==> src/rtl/shift_add_mult_ctrl_pkg.sv <==
// Shared types and defaults for the shift-and-add multiplier controller.
package mult_pkg;

  localparam int DEFAULT_WIDTH = 8;

  typedef enum logic [1:0] {
    IDLE,
    CALC,
    DONE
  } mult_state_t;

endpackage

==> src/rtl/shift_add_mult_ctrl_if.sv <==
// Request/result bundle between a requesting master and the multiplier controller.
interface shift_add_mult_ctrl_if
  import mult_pkg::*;
#(
  parameter int WIDTH = DEFAULT_WIDTH
);

  logic               start_i;
  logic [WIDTH-1:0]   a_i;
  logic [WIDTH-1:0]   b_i;
  logic               busy_o;
  logic               done_o;
  logic [2*WIDTH-1:0] product_o;

  modport master (
    output start_i, a_i, b_i,
    input  busy_o, done_o, product_o
  );

  modport slave (
    input  start_i, a_i, b_i,
    output busy_o, done_o, product_o
  );

endinterface

==> src/rtl/shift_add_mult_ctrl_rca_adder.sv <==
// Full-adder cell and the WIDTH-bit ripple-carry adder built from a chain of them.
module carry_adder (
  input  logic a_i,
  input  logic b_i,
  input  logic c_i,
  output logic s_o,
  output logic c_o
);

  assign s_o = a_i ^ b_i ^ c_i;
  assign c_o = (a_i & b_i) | (c_i & (a_i ^ b_i));

endmodule

module rca_adder #(
  parameter int WIDTH = 8
) (
  input  logic [WIDTH-1:0] a_i,
  input  logic [WIDTH-1:0] b_i,
  input  logic             c_i,
  output logic [WIDTH-1:0] s_o,
  output logic             c_o
);

  logic [WIDTH:0] carry;

  assign carry[0] = c_i;

  for (genvar i = 0; i < WIDTH; i++) begin : g_cell
    carry_adder u_cell (
      .a_i (a_i[i]),
      .b_i (b_i[i]),
      .c_i (carry[i]),
      .s_o (s_o[i]),
      .c_o (carry[i+1])
    );
  end

  assign c_o = carry[WIDTH];

endmodule

==> src/rtl/shift_add_mult_ctrl.sv <==
// Sequential unsigned shift-and-add multiplier: one ripple-carry adder reused over WIDTH
// cycles, with a start/done handshake and a held product register.
module shift_add_mult_ctrl
  import mult_pkg::*;
#(
  parameter int WIDTH = DEFAULT_WIDTH
) (
  input  logic                  clk_i,
  input  logic                  rst_i,
  shift_add_mult_ctrl_if.slave  bus
);

  localparam int CW = $clog2(WIDTH);

  mult_state_t        state_q,   state_d;
  logic [CW-1:0]      cnt_q,     cnt_d;
  logic [WIDTH-1:0]   mcand_q,   mcand_d;
  logic [WIDTH-1:0]   mplr_q,    mplr_d;
  logic [WIDTH-1:0]   acc_q,     acc_d;
  logic [2*WIDTH-1:0] product_q, product_d;

  logic [WIDTH-1:0]   addend;
  logic [WIDTH-1:0]   sum;
  logic               carry;
  logic [2*WIDTH-1:0] stepResult;

  assign addend = mplr_q[0] ? mcand_q : '0;

  rca_adder #(.WIDTH(WIDTH)) u_adder (
    .a_i (acc_q),
    .b_i (addend),
    .c_i (1'b0),
    .s_o (sum),
    .c_o (carry)
  );

  // The adder carry becomes the new accumulator MSB as {acc, mplr} shifts right.
  assign stepResult = {carry, sum, mplr_q[WIDTH-1:1]};

  always_ff @(posedge clk_i) begin
    if (rst_i) begin
      state_q   <= IDLE;
      cnt_q     <= '0;
      mcand_q   <= '0;
      mplr_q    <= '0;
      acc_q     <= '0;
      product_q <= '0;
    end else begin
      state_q   <= state_d;
      cnt_q     <= cnt_d;
      mcand_q   <= mcand_d;
      mplr_q    <= mplr_d;
      acc_q     <= acc_d;
      product_q <= product_d;
    end
  end

  always_comb begin
    state_d   = state_q;
    cnt_d     = cnt_q;
    mcand_d   = mcand_q;
    mplr_d    = mplr_q;
    acc_d     = acc_q;
    product_d = product_q;

    case (state_q)
      IDLE, DONE: begin
        if (bus.start_i) begin
          state_d = CALC;
          mcand_d = bus.a_i;
          mplr_d  = bus.b_i;
          acc_d   = '0;
          cnt_d   = '0;
        end else begin
          state_d = IDLE;
        end
      end
      CALC: begin
        {acc_d, mplr_d} = stepResult;
        // The counter parks on its last value so it never wraps past WIDTH-1.
        if (cnt_q == CW'(WIDTH - 1)) begin
          state_d   = DONE;
          product_d = stepResult;
        end else begin
          cnt_d = cnt_q + CW'(1);
        end
      end
      default: state_d = IDLE;
    endcase
  end

  assign bus.busy_o    = (state_q == CALC);
  assign bus.done_o    = (state_q == DONE);
  assign bus.product_o = product_q;

endmodule

==> src/flat_wrapper.sv <==
// flat-port wrapper written by rule: the top's interface ports become plain ports
module shift_add_mult_ctrl_flat import mult_pkg::*;
#(
  parameter int WIDTH = DEFAULT_WIDTH
)
  (clk_i, rst_i, bus_start_i, bus_a_i, bus_b_i, bus_busy_o, bus_done_o, bus_product_o);
  shift_add_mult_ctrl_if #(.WIDTH(WIDTH)) bus_i ();
  input  logic clk_i;
  input  logic rst_i;
  input wire logic [$bits(bus_i.start_i)-1:0] bus_start_i;
  input wire logic [$bits(bus_i.a_i)-1:0] bus_a_i;
  input wire logic [$bits(bus_i.b_i)-1:0] bus_b_i;
  output wire logic [$bits(bus_i.busy_o)-1:0] bus_busy_o;
  output wire logic [$bits(bus_i.done_o)-1:0] bus_done_o;
  output wire logic [$bits(bus_i.product_o)-1:0] bus_product_o;
  assign bus_i.start_i = bus_start_i;
  assign bus_i.a_i = bus_a_i;
  assign bus_i.b_i = bus_b_i;
  assign bus_busy_o = bus_i.busy_o;
  assign bus_done_o = bus_i.done_o;
  assign bus_product_o = bus_i.product_o;
  shift_add_mult_ctrl #(.WIDTH(WIDTH)) u_core (.clk_i(clk_i), .rst_i(rst_i), .bus(bus_i));
endmodule
==> config.mk <==
export PLATFORM = ihp-sg13g2
export DESIGN_NAME = shift_add_mult_ctrl_flat
export DESIGN_NICKNAME = d
export VERILOG_FILES = /design/src/rtl/shift_add_mult_ctrl_pkg.sv /design/src/rtl/shift_add_mult_ctrl_if.sv /design/src/rtl/shift_add_mult_ctrl_rca_adder.sv /design/src/rtl/shift_add_mult_ctrl.sv /design/src/flat_wrapper.sv
export SDC_FILE = /design/constraint.sdc
export NUM_CORES = 1
export LEC_CHECK = 0
export CAP_MARGIN = 10
export CORE_MARGIN = 20
export CORE_UTILIZATION = 40
export CTS_CLUSTER_DIAMETER = 120
export DETAILED_ROUTE_END_ITERATION = 10
export DONT_BUFFER_PORTS = 1
export GPL_TIMING_DRIVEN = 0
export RECOVER_POWER = 100
export SYNTH_ARGS = -nofsm -noshare
export SYNTH_HDL_FRONTEND = slang
export SYNTH_HIERARCHICAL = 1
export SYNTH_SLANG_ARGS = --single-unit
==> constraint.sdc <==
create_clock -name clk_i -period 2.04 [get_ports clk_i]
set_input_delay 0 -clock clk_i [delete_from_list [all_inputs] [get_ports clk_i]]
set_output_delay 0 -clock clk_i [all_outputs]
set_load 0.02 [all_outputs]
==> results of run 1 <==
-- state kept, by name (all words and copies together), names as in the netlist --
signal                count
u_core/cnt_q              3
u_core/mplr_q             8
u_core/state_q            2
u_core/acc_q              8
u_core/bus.product_o     16
u_core/mcand_q            8
-- power by group --
| part | switching, uW | internal, uW |
|---|---|---|
| registers | 13.7 | 1230 |
| clock network | 189 | 166 |
| logic | 77.6 | 66.3 |
| total | 281 | 1460 |
-- worst max-delay path, delay by kind of cell, from the launching register on --
kind / cells / cell delay [ns]
buffers and inverters: 1 / 0.08
and+or+nand+nor: 11 / 0.95
AOI/OAI and AO/OA: 8 / 0.58
DFF: 1 / 0.21
-- cells in the final DEF (no fill, tap or decap), types with 4 or more instances in the layout --
master          n
a21oi_2        16
dfrbpq_1       44
buf_8           4
xnor2_1        16
buf_4          10
dlygate4sd3_1  18
inv_1           5
nand2_1        40
and2_1          6
mux2_1          8
nor2_2         10
buf_1          39
tiehi          45
a22oi_1         8
a21oi_1        22
nor2_1         36
nor3_1          8
nand2_2        10
-- cell type report --
type                            instances  area [sq um]
Fill cell                             584          4780
Sequential cell                        45          2210
Multi-Input combinational cell        191          1900
Timing Repair Buffer                   51           552
Tie cell                               48           348
Buffer                                 13           152
Clock buffer                            9           131
Clock inverter                          3          16.3
Inverter                                2          10.9
-- routing by layer --
| layer | vias up | wire length (um) |
|---|---|---|
| Metal1 | 1035 | - |
| Metal2 | 852 | 4340 |
| Metal3 | 38 | 3360 |
| Metal4 | 0 | 194 |
| Metal5 | - | 0 |
-- cell families (layout without fill, tap and decap cells) --
logic type	Yosys count	count (layout)	share of synthesized area
xor+xnor	16	16	0.0548
flops	45	45	0.520
buf+inv	15	78	0.0411
simple gates	120	120	0.229
compound gates	47	47	0.117
other cells	2	48	0.00343
mux	8	8	0.0343
-- per-stage QoR --
stage	hold slack, ns	setup TNS [ns]	instances
final	0.0707	0	362
after global routing	0.0841	-0.0824	362
after CTS	0.0663	0	352
after detailed placement	0.114	-0.917	313
after global placement	0.109	-1.07	299
after floorplan	0.106	0	299
-- repair_timing --
item | 4_1_cts | 5_1_grt
pin swaps | 8 | 19
resized for setup | 11 | 7
endpoints found under the setup margin | 6 | 8
cloned | 0 | 0
hold buffers | 18 | 0
hold endpoints to repair | 16 | 0
setup buffers | 9 | 13
-- worst paths after layout --
kind                                                startpoint                               endpoint  slack, ns  depth (start not counted)
worst min-delay path                               bus_start_i         u_core/mcand_q[1]$_SDFFE_PP0P_       0.07                          4
worst max register to register   u_core/mplr_q[0]$_SDFFE_PP0P_  u_core/bus.product_o[15]$_SDFFE_PP0P_       0.09                         20
worst min register to register  u_core/mcand_q[2]$_SDFFE_PP0P_         u_core/mcand_q[2]$_SDFFE_PP0P_       0.30                          2
worst max-delay path             u_core/mplr_q[0]$_SDFFE_PP0P_  u_core/bus.product_o[15]$_SDFFE_PP0P_       0.09                         20
==> results.tsv, run 1 <==
stage	metric	value	unit
power	VDD IR max	2.37	mV
worst_hold_path	Hold Path Class	in2reg	
finish	P&R area growth vs syn	25.6	%
place	DP HPWL	6010	um
worst_setup_path	CP arrival	2.05	ns
synth	Seq/Total Area, Yosys	0.520	
grt	pin count of the biggest net entering global routing	9	
floorplanning	die area	0.0204	sq mm
synth	synth cell count leaders	dfrbpq_1 (45), nor2_1 (44), nand2_1 (40)	
power	power density over the cells	327	mW/mm^2
drt	1st-iter DRT viols	77	
cts	Clock Tree Buf Depth	2	
synth	top_reg_cell synth	dfrbpq_1	
cts	CTS root buffer	buf_4	
worst_setup_path	Largest stage delay, worst path	0.21	ns
drt	via count	1925	
drt	DRC errors left	0	
floorplanning	chip width	143	um
sta	highest clock rate	0.514	GHz
floorplanning	Rows	26	
cts	Inserted Clock Buffers	9	
worst_setup_path	Crit Path Class	reg2reg	
sta	worst-margin pin slew	0.255	ns
grt	grt peak-use layer	Metal2	
power	total power	1740	uW
finish	Antenna diodes	0	
floorplanning	Core Area	0.0101	sq mm
floorplanning	initial cell density of the core	0.420	
place	IO Port Bufs	0	
sta	unrepaired setup endpoints after global routing	yes	
synth	Seq cells post-synth	45	
sta	period utilization	0.954	
synth	most common cell in the netlist	dfrbpq_1	
grt	grt Metal4 use	0	
worst_setup_path	nature of the critical path endpoint	flip-flop	
place	gpl congestion	0.480	
grt	Metal2 global-route usage	0.151	
drt	Avg Vias per Cell	5.32	
synth	Mapped Area	0.00424	sq mm
sta	max-fanout violation count	0	
grt	grt total ovfl	0	
drt	final wirelength	7890	um
sta	final setup violating endpoints	0	
synth	largest area contributor in the synthesized netlist	dfrbpq_1	
synth	synth top area cells	dfrbpq_1 (52%), nor2_1 (7.5%), nand2_1 (6.9%), a21oi_1 (6.0%), xnor2_1 (5.5%)	
cts	later-pin clock latency in the skew report	0.23	ns
run	Max-Cap Viols	0	
finish	Final Util	0.527	
floorplanning	# IOs	37	
sta	Worst Skew	0.00481	ns
worst_setup_path	Worst EP required	2.14	ns
floorplanning	n_taps	0	
cts	Reg clk slew, reported paths	0.05	ns
synth	Distinct cells, synth	28	
cts	clock sink total	45	
sta	relative slew slack	0.898	
synth	Synth top area share	0.520	
floorplanning	chip height	143	um
finish	post-route cell area	0.00532	sq mm
status	status	finished, final reports clean	
drt	WL per Instance	21.8	um
grt	vias in the first global route	1969	
grt	initial antenna violation count	0	
power	Leak Pwr	0.323	uW
grt	first-pass GRT wire length	12200	um
cts	CTS tree	done	
synth	Cells after Synth	253	
sta	Tmin final	1.95	ns
cts	H-tree depth	3	
place	Placement Cell Area	0.00468	sq mm
drt	TritonRoute pass-1 iters	4	
synth	mean post-synth cell area	16.7	sq um
finish	ratio of cells with drive above 1 in the final layout	0.155	
worst_setup_path	crit-path max FO	3	
worst_setup_path	ordered cell list for the critical path	and2_2 -> nor2_2 -> nor2_2 -> a21oi_2 -> nor2_2 -> a21oi_2 -> nor2_2 -> a21oi_2 -> nor2_2 -> a21oi_2 -> nor2_2 -> a21oi_2 -> nor2_2 -> a21oi_2 -> nor2_2 -> buf_1 -> a21oi_1 -> nor2_1 -> nand2_1 -> a21oi_1	
sta	max-slew violation count	0	
drt	Routed Antenna Nets	0	
place	dpl ws	-0.247	ns
synth	Syn. warnings	13	
worst_setup_path	highest-delay cell along the critical path	dfrbpq_2	
sta	Final WS setup	0.0942	ns
sta	Hold Vio Cnt, Final	0	
worst_setup_path	Worst Setup Start Kind	flip-flop	
grt	routing usage on Metal3	0.0817	
worst_setup_path	cell mode on critical path	nor2_2	
finish	nets@finish	380	
grt	Global Route Usage Sum	0.0560	
Note: power is estimated with default switching activity, not from simulation.
==> inputs of run 2 (changes only) <==
--- a/config.mk
+++ b/config.mk
@@ -15,5 +15,4 @@
 export RECOVER_POWER = 100
 export SYNTH_ARGS = -nofsm -noshare
 export SYNTH_HDL_FRONTEND = slang
-export SYNTH_HIERARCHICAL = 1
 export SYNTH_SLANG_ARGS = --single-unit
==> constraint.sdc (replaced) <==
create_clock -name clk_i -period 2.04 [get_ports clk_i]
set_input_delay 0.51 -clock clk_i [delete_from_list [all_inputs] [get_ports clk_i]]
set_output_delay 0.51 -clock clk_i [all_outputs]
set_load 0.02 [all_outputs]
==> run 2 against run 1 <==
Final cell count is 5.8% higher; highest routed layer unchanged; fmax increased by 3.6%; register-to-register slack better by 0.37 ns; critical path type is now reg2out.
==> results.tsv, run 2 <==
stage	metric	value	unit	change
cts	post-CTS setup buffer count	0		was 9
worst_setup_path	R2R Path Start	u_core.mcand_q[0]$_SDFFE_PP0P_		was u_core/mplr_q[0]$_SDFFE_PP0P_
worst_setup_path	CP delay by family, top	buffers and inverters		was simple AND/OR/NAND/NOR gates
finish	number of fill cells in the layout	665		was 584
cts	later-pin clock latency in the skew report	0.23	ns	about the same
synth	most common cell in the netlist	nand2_1		was dfrbpq_1
sta	Worst Skew	0.00622	ns	was 0.00481 ns
place	DP HPWL	7240	um	was 6010 um
finish	max reg flops	16		unchanged
worst_setup_path	Worst Setup Start Kind	flip-flop		unchanged
drt	Metal3 wire length	4130	um	was 3360 um
sta	unrepaired setup endpoints after global routing	no		was yes
place	Placement Cell Area	0.00495	sq mm	was 0.00468 sq mm
cts	CTS tree	done		unchanged
run	Max-Cap Viols	0		unchanged
finish	ratio of cells with drive above 1 in the final layout	0.0261		was 0.155
grt	Metal2 global-route usage	0.155		was 0.151
floorplanning	die area	0.0213	sq mm	was 0.0204 sq mm
cts	Reg clk slew, reported paths	0.04	ns	was 0.05 ns
power	VDD IR max	3.36	mV	was 2.37 mV
worst_setup_path	critical path startpoint	u_core.state_q[0]$_SDFFE_PP0P_		was u_core/mplr_q[0]$_SDFFE_PP0P_
worst_hold_path	Hold Path Class	reg2reg		was in2reg
sta	period utilization	0.920		was 0.954
cts	Inserted Clock Buffers	9		unchanged
sta	Hold Vio Cnt, Final	0		unchanged
cts	H-tree depth	3		unchanged
worst_setup_path	Largest stage delay, worst path	0.21	ns	about the same
drt	TritonRoute pass-1 iters	4		unchanged
drt	Avg Vias per Cell	5.79		was 5.32
synth	Mapped Area	0.00449	sq mm	was 0.00424 sq mm
drt	1st-iter DRT viols	167		was 77
synth	Distinct cells, synth	24		was 28
grt	initial antenna violation count	0		unchanged
finish	Antenna diodes	0		unchanged
power	power density over the cells	335	mW/mm^2	was 327 mW/mm^2
grt	pin count of the biggest net entering global routing	9		unchanged
drt	final wirelength	9250	um	was 7890 um
worst_setup_path	ordered cell list for the critical path	nand2b_1 -> buf_1 -> buf_1 -> inv_1 -> buf_1 -> buf_1 -> buf_1 -> buf_2		was and2_2 -> nor2_2 -> nor2_2 -> a21oi_2 -> nor2_2 -> a21oi_2 -> nor2_2 -> a21oi_2 -> nor2_2 -> a21oi_2 -> nor2_2 -> a21oi_2 -> nor2_2 -> a21oi_2 -> nor2_2 -> buf_1 -> a21oi_1 -> nor2_1 -> nand2_1 -> a21oi_1
floorplanning	chip height	146	um	was 143 um
sta	max-slew violation count	0		unchanged
synth	Seq cells post-synth	45		unchanged
drt	via count	2219		was 1925
sta	relative slew slack	0.865		was 0.898
synth	Cells after Synth	308		was 253
sta	final setup violating endpoints	0		unchanged
finish	commonest non-fill, non-tap cell in the layout	nand2_1		was tiehi
place	gpl congestion	0.483		was 0.480
drt	Metal4 WL post-DR	215	um	was 194 um
synth	synth cell count leaders	nand2_1 (65), a21oi_1 (49), dfrbpq_1 (45)		was dfrbpq_1 (45), nor2_1 (44), nand2_1 (40)
drt	WL per Instance	24.2	um	was 21.8 um
worst_setup_path	Crit path buffers/inverters	7		was 1
floorplanning	chip width	146	um	was 143 um
worst_setup_path	nature of the critical path endpoint	primary output		was flip-flop
grt	grt peak-use layer	Metal2		unchanged
cts	Clock Tree Buf Depth	2		unchanged
floorplanning	n_taps	0		unchanged
sta	highest clock rate	0.533	GHz	was 0.514 GHz
drt	Metal2 WL	4910	um	was 4340 um
worst_setup_path	Crit Path Class	reg2out		was reg2reg
synth	Syn. warnings	1		was 13
floorplanning	initial cell density of the core	0.417		was 0.420
power	Leak Pwr	0.364	uW	was 0.323 uW
drt	DRC errors left	0		unchanged
synth	largest area contributor in the synthesized netlist	dfrbpq_1		unchanged
floorplanning	Rows	27		was 26
grt	vias in the first global route	2281		was 1969
grt	routing usage on Metal3	0.100		was 0.0817
grt	Global Route Usage Sum	0.0621		was 0.0560
floorplanning	Core Area	0.0108	sq mm	was 0.0101 sq mm
finish	leading cell types in the layout, fill and taps excluded	nand2_1 (65), a21oi_1 (49), dfrbpq_1 (45), tiehi (45), buf_1 (38)		was tiehi (45), dfrbpq_1 (44), nand2_1 (40)
sta	worst-margin pin slew	0.338	ns	was 0.255 ns
grt	grt total ovfl	0		unchanged
worst_setup_path	highest-delay cell along the critical path	dfrbpq_1		was dfrbpq_2
grt	first-pass GRT wire length	14900	um	was 12200 um
finish	post-route cell area	0.00510	sq mm	was 0.00532 sq mm
worst_setup_path	crit-path max FO	8		was 3
cts	CTS root buffer	buf_4		unchanged
finish	nets@finish	401		was 380
floorplanning	# IOs	37		unchanged
status	status	finished, final reports clean		unchanged
sta	Fin Setup TNS	0	ns	unchanged
grt	grt Metal4 use	0		unchanged
cts	CTS Hold Bufs	0		was 18
sta	max-fanout violation count	0		unchanged
worst_setup_path	Worst EP required	1.53	ns	was 2.14 ns
synth	Seq/Total Area, Yosys	0.491		was 0.520
worst_hold_path	hold_sp	u_core.mplr_q[2]$_SDFFE_PP0P_		was bus_start_i
place	IO Port Bufs	0		unchanged
synth	synth top area cells	dfrbpq_1 (49%), nand2_1 (11%), a21oi_1 (9.9%), nor2_1 (6.0%), buf_1 (3.2%)		was dfrbpq_1 (52%), nor2_1 (7.5%), nand2_1 (6.9%), a21oi_1 (6.0%), xnor2_1 (5.5%)
worst_setup_path	cell mode on critical path	buf_1		was nor2_2
synth	mean post-synth cell area	14.6	sq um	was 16.7 sq um
synth	top_reg_cell synth	dfrbpq_1		unchanged
worst_setup_path	CP arrival	1.37	ns	was 2.05 ns
cts	clock sink total	45		unchanged
sta	Tmin final	1.88	ns	was 1.95 ns
synth	Synth top area share	0.491		was 0.520
drt	Routed Antenna Nets	0		unchanged
finish	P&R area growth vs syn	13.5	%	was 25.6%
-- run 2: cell types whose count changed after synthesis, moves of 10 or more --
cell / delta
nand2_1: +25
a21oi_2: -10
buf_1: +14
a21oi_1: +21
nand2_2: -10
xnor2_1: -10
nand3_1: +12
-- run 2: path summary, 6_finish.rpt --
| check | to | slack (ns) | depth (start not counted) |
|---|---|---|---|
| max reg2reg | u_core.acc_q[6]$_SDFFE_PP0P_ | 0.46 | 7 |
| min | u_core.bus.product_o[1]$_SDFFE_PP0P_ | 0.31 | 2 |
| max | bus_busy_o | 0.16 | 8 |
| min reg2reg | u_core.bus.product_o[1]$_SDFFE_PP0P_ | 0.31 | 2 |
-- run 2: per-stage QoR --
stage          power [uW]  utilization  setup slack (ns)  cells  hold WS, ns
6_report             1710        0.473             0.163    383        0.313
5_1_grt              1770        0.473            0.0242    383        0.327
4_1_cts              1720        0.473            0.0571    383        0.314
3_5_place_dp         1360        0.459             0.317    371        0.301
3_3_place_gp         1350        0.446             0.507    352        0.299
2_1_floorplan        1320            -             0.723    352        0.284
-- run 2: power breakdown --
part	switching [uW]	internal [uW]
clock network	197	167
registers	13.9	1220
logic	79.1	33.6
total	290	1420
-- run 2: cells by family after synthesis --
family / after synthesis / share of synthesized area
DFF: 45 / 0.491
buffers and inverters: 28 / 0.0420
xor gates and xnor gates: 10 / 0.0323
AOI/OAI and AO/OA: 73 / 0.159
and+or+nand+nor: 151 / 0.275
other: 1 / 0.00162
-- run 2: per-layer routing --
layer   vias to the layer above  share of wire
Metal2                      983           0.53
Metal1                     1185              -
Metal3                       51           0.45
Metal5                        -              0
Metal4                        0          0.023
-- run 2: tightest hold or removal path, stage by stage, from the launching register on --
cell      delay [ns]
dfrbpq_1        0.19
nand2_1         0.04
a21oi_1         0.05
-- run 2: layout make-up --
class	count	area, sq um	area share
Buffer	20	145	0.0285
Timing Repair Buffer	19	140	0.0274
Tie cell	45	327	0.0641
Sequential cell	45	2200	0.432
Clock buffer	9	131	0.0256
Clock inverter	3	16.3	0.00320
Inverter	8	43.5	0.00854
Multi-Input combinational cell	234	2090	0.410
-- run 2: timing repair --
item,4_1_cts,5_1_grt
endpoints found under the setup margin,0,1
resized for setup,0,1
endpoints found under the hold margin,0,0
==> inputs of run 3 (changes only) <==
--- a/config.mk
+++ b/config.mk
@@ -5,9 +5,11 @@
 export SDC_FILE = /design/constraint.sdc
 export NUM_CORES = 1
 export LEC_CHECK = 0
+export ABC_AREA = 1
 export CAP_MARGIN = 10
 export CORE_MARGIN = 20
 export CORE_UTILIZATION = 40
+export CTS_BUF_LIST = sg13g2_buf_4 sg13g2_buf_8
 export CTS_CLUSTER_DIAMETER = 120
 export DETAILED_ROUTE_END_ITERATION = 10
 export DONT_BUFFER_PORTS = 1
==> run 3 against run 2 <==
Via count decreased by 19%; fmax increased by 9.6%; clock power shrank 1%; critical path type unchanged; critical endpoint unchanged.
==> results.tsv, run 3 <==
stage	metric	value	unit	change
drt	Avg Vias per Cell	5.59		was 5.79
drt	via count	1793		was 2219
floorplanning	# IOs	37		unchanged
sta	Hold Vio Cnt, Final	0		unchanged
power	Net Switching	338	uW	was 290 uW
cts	CTS tree	done		unchanged
synth	top_reg_cell synth	dfrbpq_1		unchanged
finish	ratio of cells with drive above 1 in the final layout	0.0467		was 0.0261
floorplanning	die area	0.0197	sq mm	was 0.0213 sq mm
grt	grt total ovfl	0		unchanged
synth	mean post-synth cell area	15.9	sq um	was 14.6 sq um
floorplanning	Core Area	0.00943	sq mm	was 0.0108 sq mm
place	dpl ws	0.356	ns	was 0.317 ns
sta	final setup violating endpoints	0		unchanged
power	Leak Pwr	0.317	uW	was 0.364 uW
sta	Fin Hold WS	0.293	ns	was 0.313 ns
drt	DRC errors left	0		unchanged
finish	number of fill cells in the layout	577		was 665
worst_setup_path	CP arrival	1.20	ns	was 1.37 ns
cts	H-tree depth	3		unchanged
sta	max-fanout violation count	0		unchanged
drt	1st-iter DRT viols	47		was 167
grt	first-pass GRT wire length	11400	um	was 14900 um
finish	max reg flops	16		unchanged
worst_setup_path	Worst EP required	1.53	ns	about the same
sta	highest clock rate	0.584	GHz	was 0.533 GHz
drt	final wirelength	7340	um	was 9250 um
synth	Mapped Area	0.00402	sq mm	was 0.00449 sq mm
sta	period utilization	0.840		was 0.920
worst_hold_path	Hold Path Class	reg2reg		unchanged
sta	worst-margin pin slew	0.294	ns	was 0.338 ns
status	status	finished, final reports clean		unchanged
synth	Distinct cells, synth	20		was 24
sta	unrepaired setup endpoints after global routing	no		unchanged
cts	post-CTS setup buffer count	0		unchanged
sta	Final WS setup	0.327	ns	was 0.163 ns
worst_setup_path	nature of the critical path endpoint	primary output		unchanged
floorplanning	n_taps	0		unchanged
grt	pin count of the biggest net entering global routing	9		unchanged
cts	CTS Hold Bufs	0		unchanged
grt	initial antenna violation count	0		unchanged
place	IO Port Bufs	0		unchanged
cts	CTS root buffer	buf_4		unchanged
cts	Reg clk slew, reported paths	0.05	ns	was 0.04 ns
synth	Seq/Total Area, Yosys	0.548		was 0.491
sta	Fin Setup TNS	0	ns	unchanged
worst_setup_path	Crit Path Class	reg2out		unchanged
worst_setup_path	Worst Setup Start Kind	flip-flop		unchanged
sta	Worst Skew	0.00432	ns	was 0.00622 ns
power	Sw Share	0.186		was 0.170
synth	synth cell count leaders	dfrbpq_1 (45), a21oi_1 (38), inv_1 (31), o21ai_1 (31), nand2_1 (20)		was nand2_1 (65), a21oi_1 (49), dfrbpq_1 (45)
drt	Routed Antenna Nets	0		unchanged
grt	vias in the first global route	1860		was 2281
finish	post-route cell area	0.00453	sq mm	was 0.00510 sq mm
finish	Antenna diodes	0		unchanged
finish	nets@finish	339		was 401
grt	Global Route Usage Sum	0.0540		was 0.0621
synth	Seq cells post-synth	45		unchanged
power	Comb pwr share	0.084		was 0.066
sta	max-slew violation count	0		unchanged
place	gpl congestion	0.480		was 0.483
power	total power	1820	uW	was 1710 uW
run	Max-Cap Viols	0		unchanged
place	Placement Cell Area	0.00443	sq mm	was 0.00495 sq mm
power	clock group share of total power	0.198		was 0.213
drt	WL per Instance	22.9	um	was 24.2 um
power	VDD IR max	3.62	mV	was 3.36 mV
synth	largest area contributor in the synthesized netlist	dfrbpq_1		unchanged
floorplanning	Rows	25		was 27
cts	Clock Tree Buf Depth	2		unchanged
floorplanning	chip width	140	um	was 146 um
sta	relative slew slack	0.883		was 0.865
power	Internal	1480	uW	was 1420 uW
cts	later-pin clock latency in the skew report	0.23	ns	about the same
floorplanning	chip height	140	um	was 146 um
floorplanning	initial cell density of the core	0.426		was 0.417
synth	Syn. warnings	1		unchanged
finish	P&R area growth vs syn	12.6	%	was 13.5%
power	Flop pwr share	0.718		was 0.721
drt	TritonRoute pass-1 iters	4		unchanged
cts	cells resized by post-CTS repair	0		unchanged
place	DP HPWL	5790	um	was 7240 um
synth	most common cell in the netlist	dfrbpq_1		was nand2_1
synth	synth top area cells	dfrbpq_1 (55%), a21oi_1 (8.6%), o21ai_1 (7.0%), inv_1 (4.2%), nand2_1 (3.6%)		was dfrbpq_1 (49%), nand2_1 (11%), a21oi_1 (9.9%), nor2_1 (6.0%), buf_1 (3.2%)
worst_setup_path	crit-path max FO	8		unchanged
cts	Inserted Clock Buffers	9		unchanged
synth	Cells after Synth	253		was 308
synth	Synth top area share	0.548		was 0.491
sta	Tmin final	1.71	ns	was 1.88 ns
power	power density over the cells	402	mW/mm^2	was 335 mW/mm^2
cts	clock sink total	45		unchanged
finish	leading cell types in the layout, fill and taps excluded	dfrbpq_1 (45), tiehi (45), a21oi_1 (38)		was nand2_1 (65), a21oi_1 (49), dfrbpq_1 (45), tiehi (45), buf_1 (38)
## run 3: cell count changes after synthesis, moves of 5 or more
cell / before / now
o21ai_1: 8 / 31
nand2_1: 65 / 20
buf_1: 20 / 12
nand2_2: 0 / 12
inv_1: 8 / 31
nand2b_1: 5 / 0
nand3b_1: 5 / 0
a21oi_1: 49 / 38
nor2_1: 37 / 13
a22oi_1: 8 / 0
## run 3: power by group through the flow
stage | clock network (uW) | registers [uW] | logic (uW)
after detailed placement | 0 | 1320 | 156
final | 360 | 1310 | 152
after floorplan | 0 | 1310 | 112
after global placement | 0 | 1320 | 143
after global routing | 406 | 1310 | 173
after CTS | 374 | 1310 | 156
## run 3: routing by layer
layer   up-vias  wire [um]  GRT usage
Metal1      967          -          -
Metal2      805       3880      0.132
Metal3       21       3380     0.0889
Metal4        0         75          0
Metal5        -          0          0
## run 3: cell families after synthesis
group	synth area share
AND/OR/NAND/NOR	0.165
other	0.00181
AO/OA/AOI/OAI	0.185
buffers and inverters	0.0749
flip-flops	0.548
XOR/XNOR	0.0253
## run 3: layout make-up
type                            instances  area, sq um  share of cell area
Buffer                                 14          109              0.0240
Clock buffer                            9          131              0.0289
Clock inverter                          3         16.3             0.00361
Inverter                               32          174              0.0385
Multi-Input combinational cell        161         1480               0.327
Sequential cell                        45         2200               0.487
Tie cell                               45          327              0.0721
Timing Repair Buffer                   12         87.1              0.0192
## run 3: path summary, 6_finish.rpt
kind | startpoint | endpoint | slack, ns | cells past startpoint
max reg2reg | u_core.mplr_q[0]$_SDFFE_PP0P_ | u_core.acc_q[7]$_SDFFE_PP0P_ | 0.37 | 17
min reg2reg | u_core.cnt_q[1]$_SDFFE_PP0P_ | u_core.cnt_q[1]$_SDFFE_PP0P_ | 0.29 | 2
max | u_core.state_q[0]$_SDFFE_PP0P_ | bus_busy_o | 0.33 | 4
min | u_core.cnt_q[1]$_SDFFE_PP0P_ | u_core.cnt_q[1]$_SDFFE_PP0P_ | 0.29 | 2
## run 3: worst max-delay path, stage by stage (launching register included)
cell	delay, ns
dfrbpq_1	0.19
inv_1	0.04
nor2_1	0.18
dlygate4sd2_1	0.28
buf_1	0.27
## run 3: per-stage QoR
step | util | std cells
global placement | 0.460 | 297
floorplan | - | 297
finish | 0.480 | 321
CTS | 0.485 | 321
detailed placement | 0.469 | 309
global route | 0.480 | 321
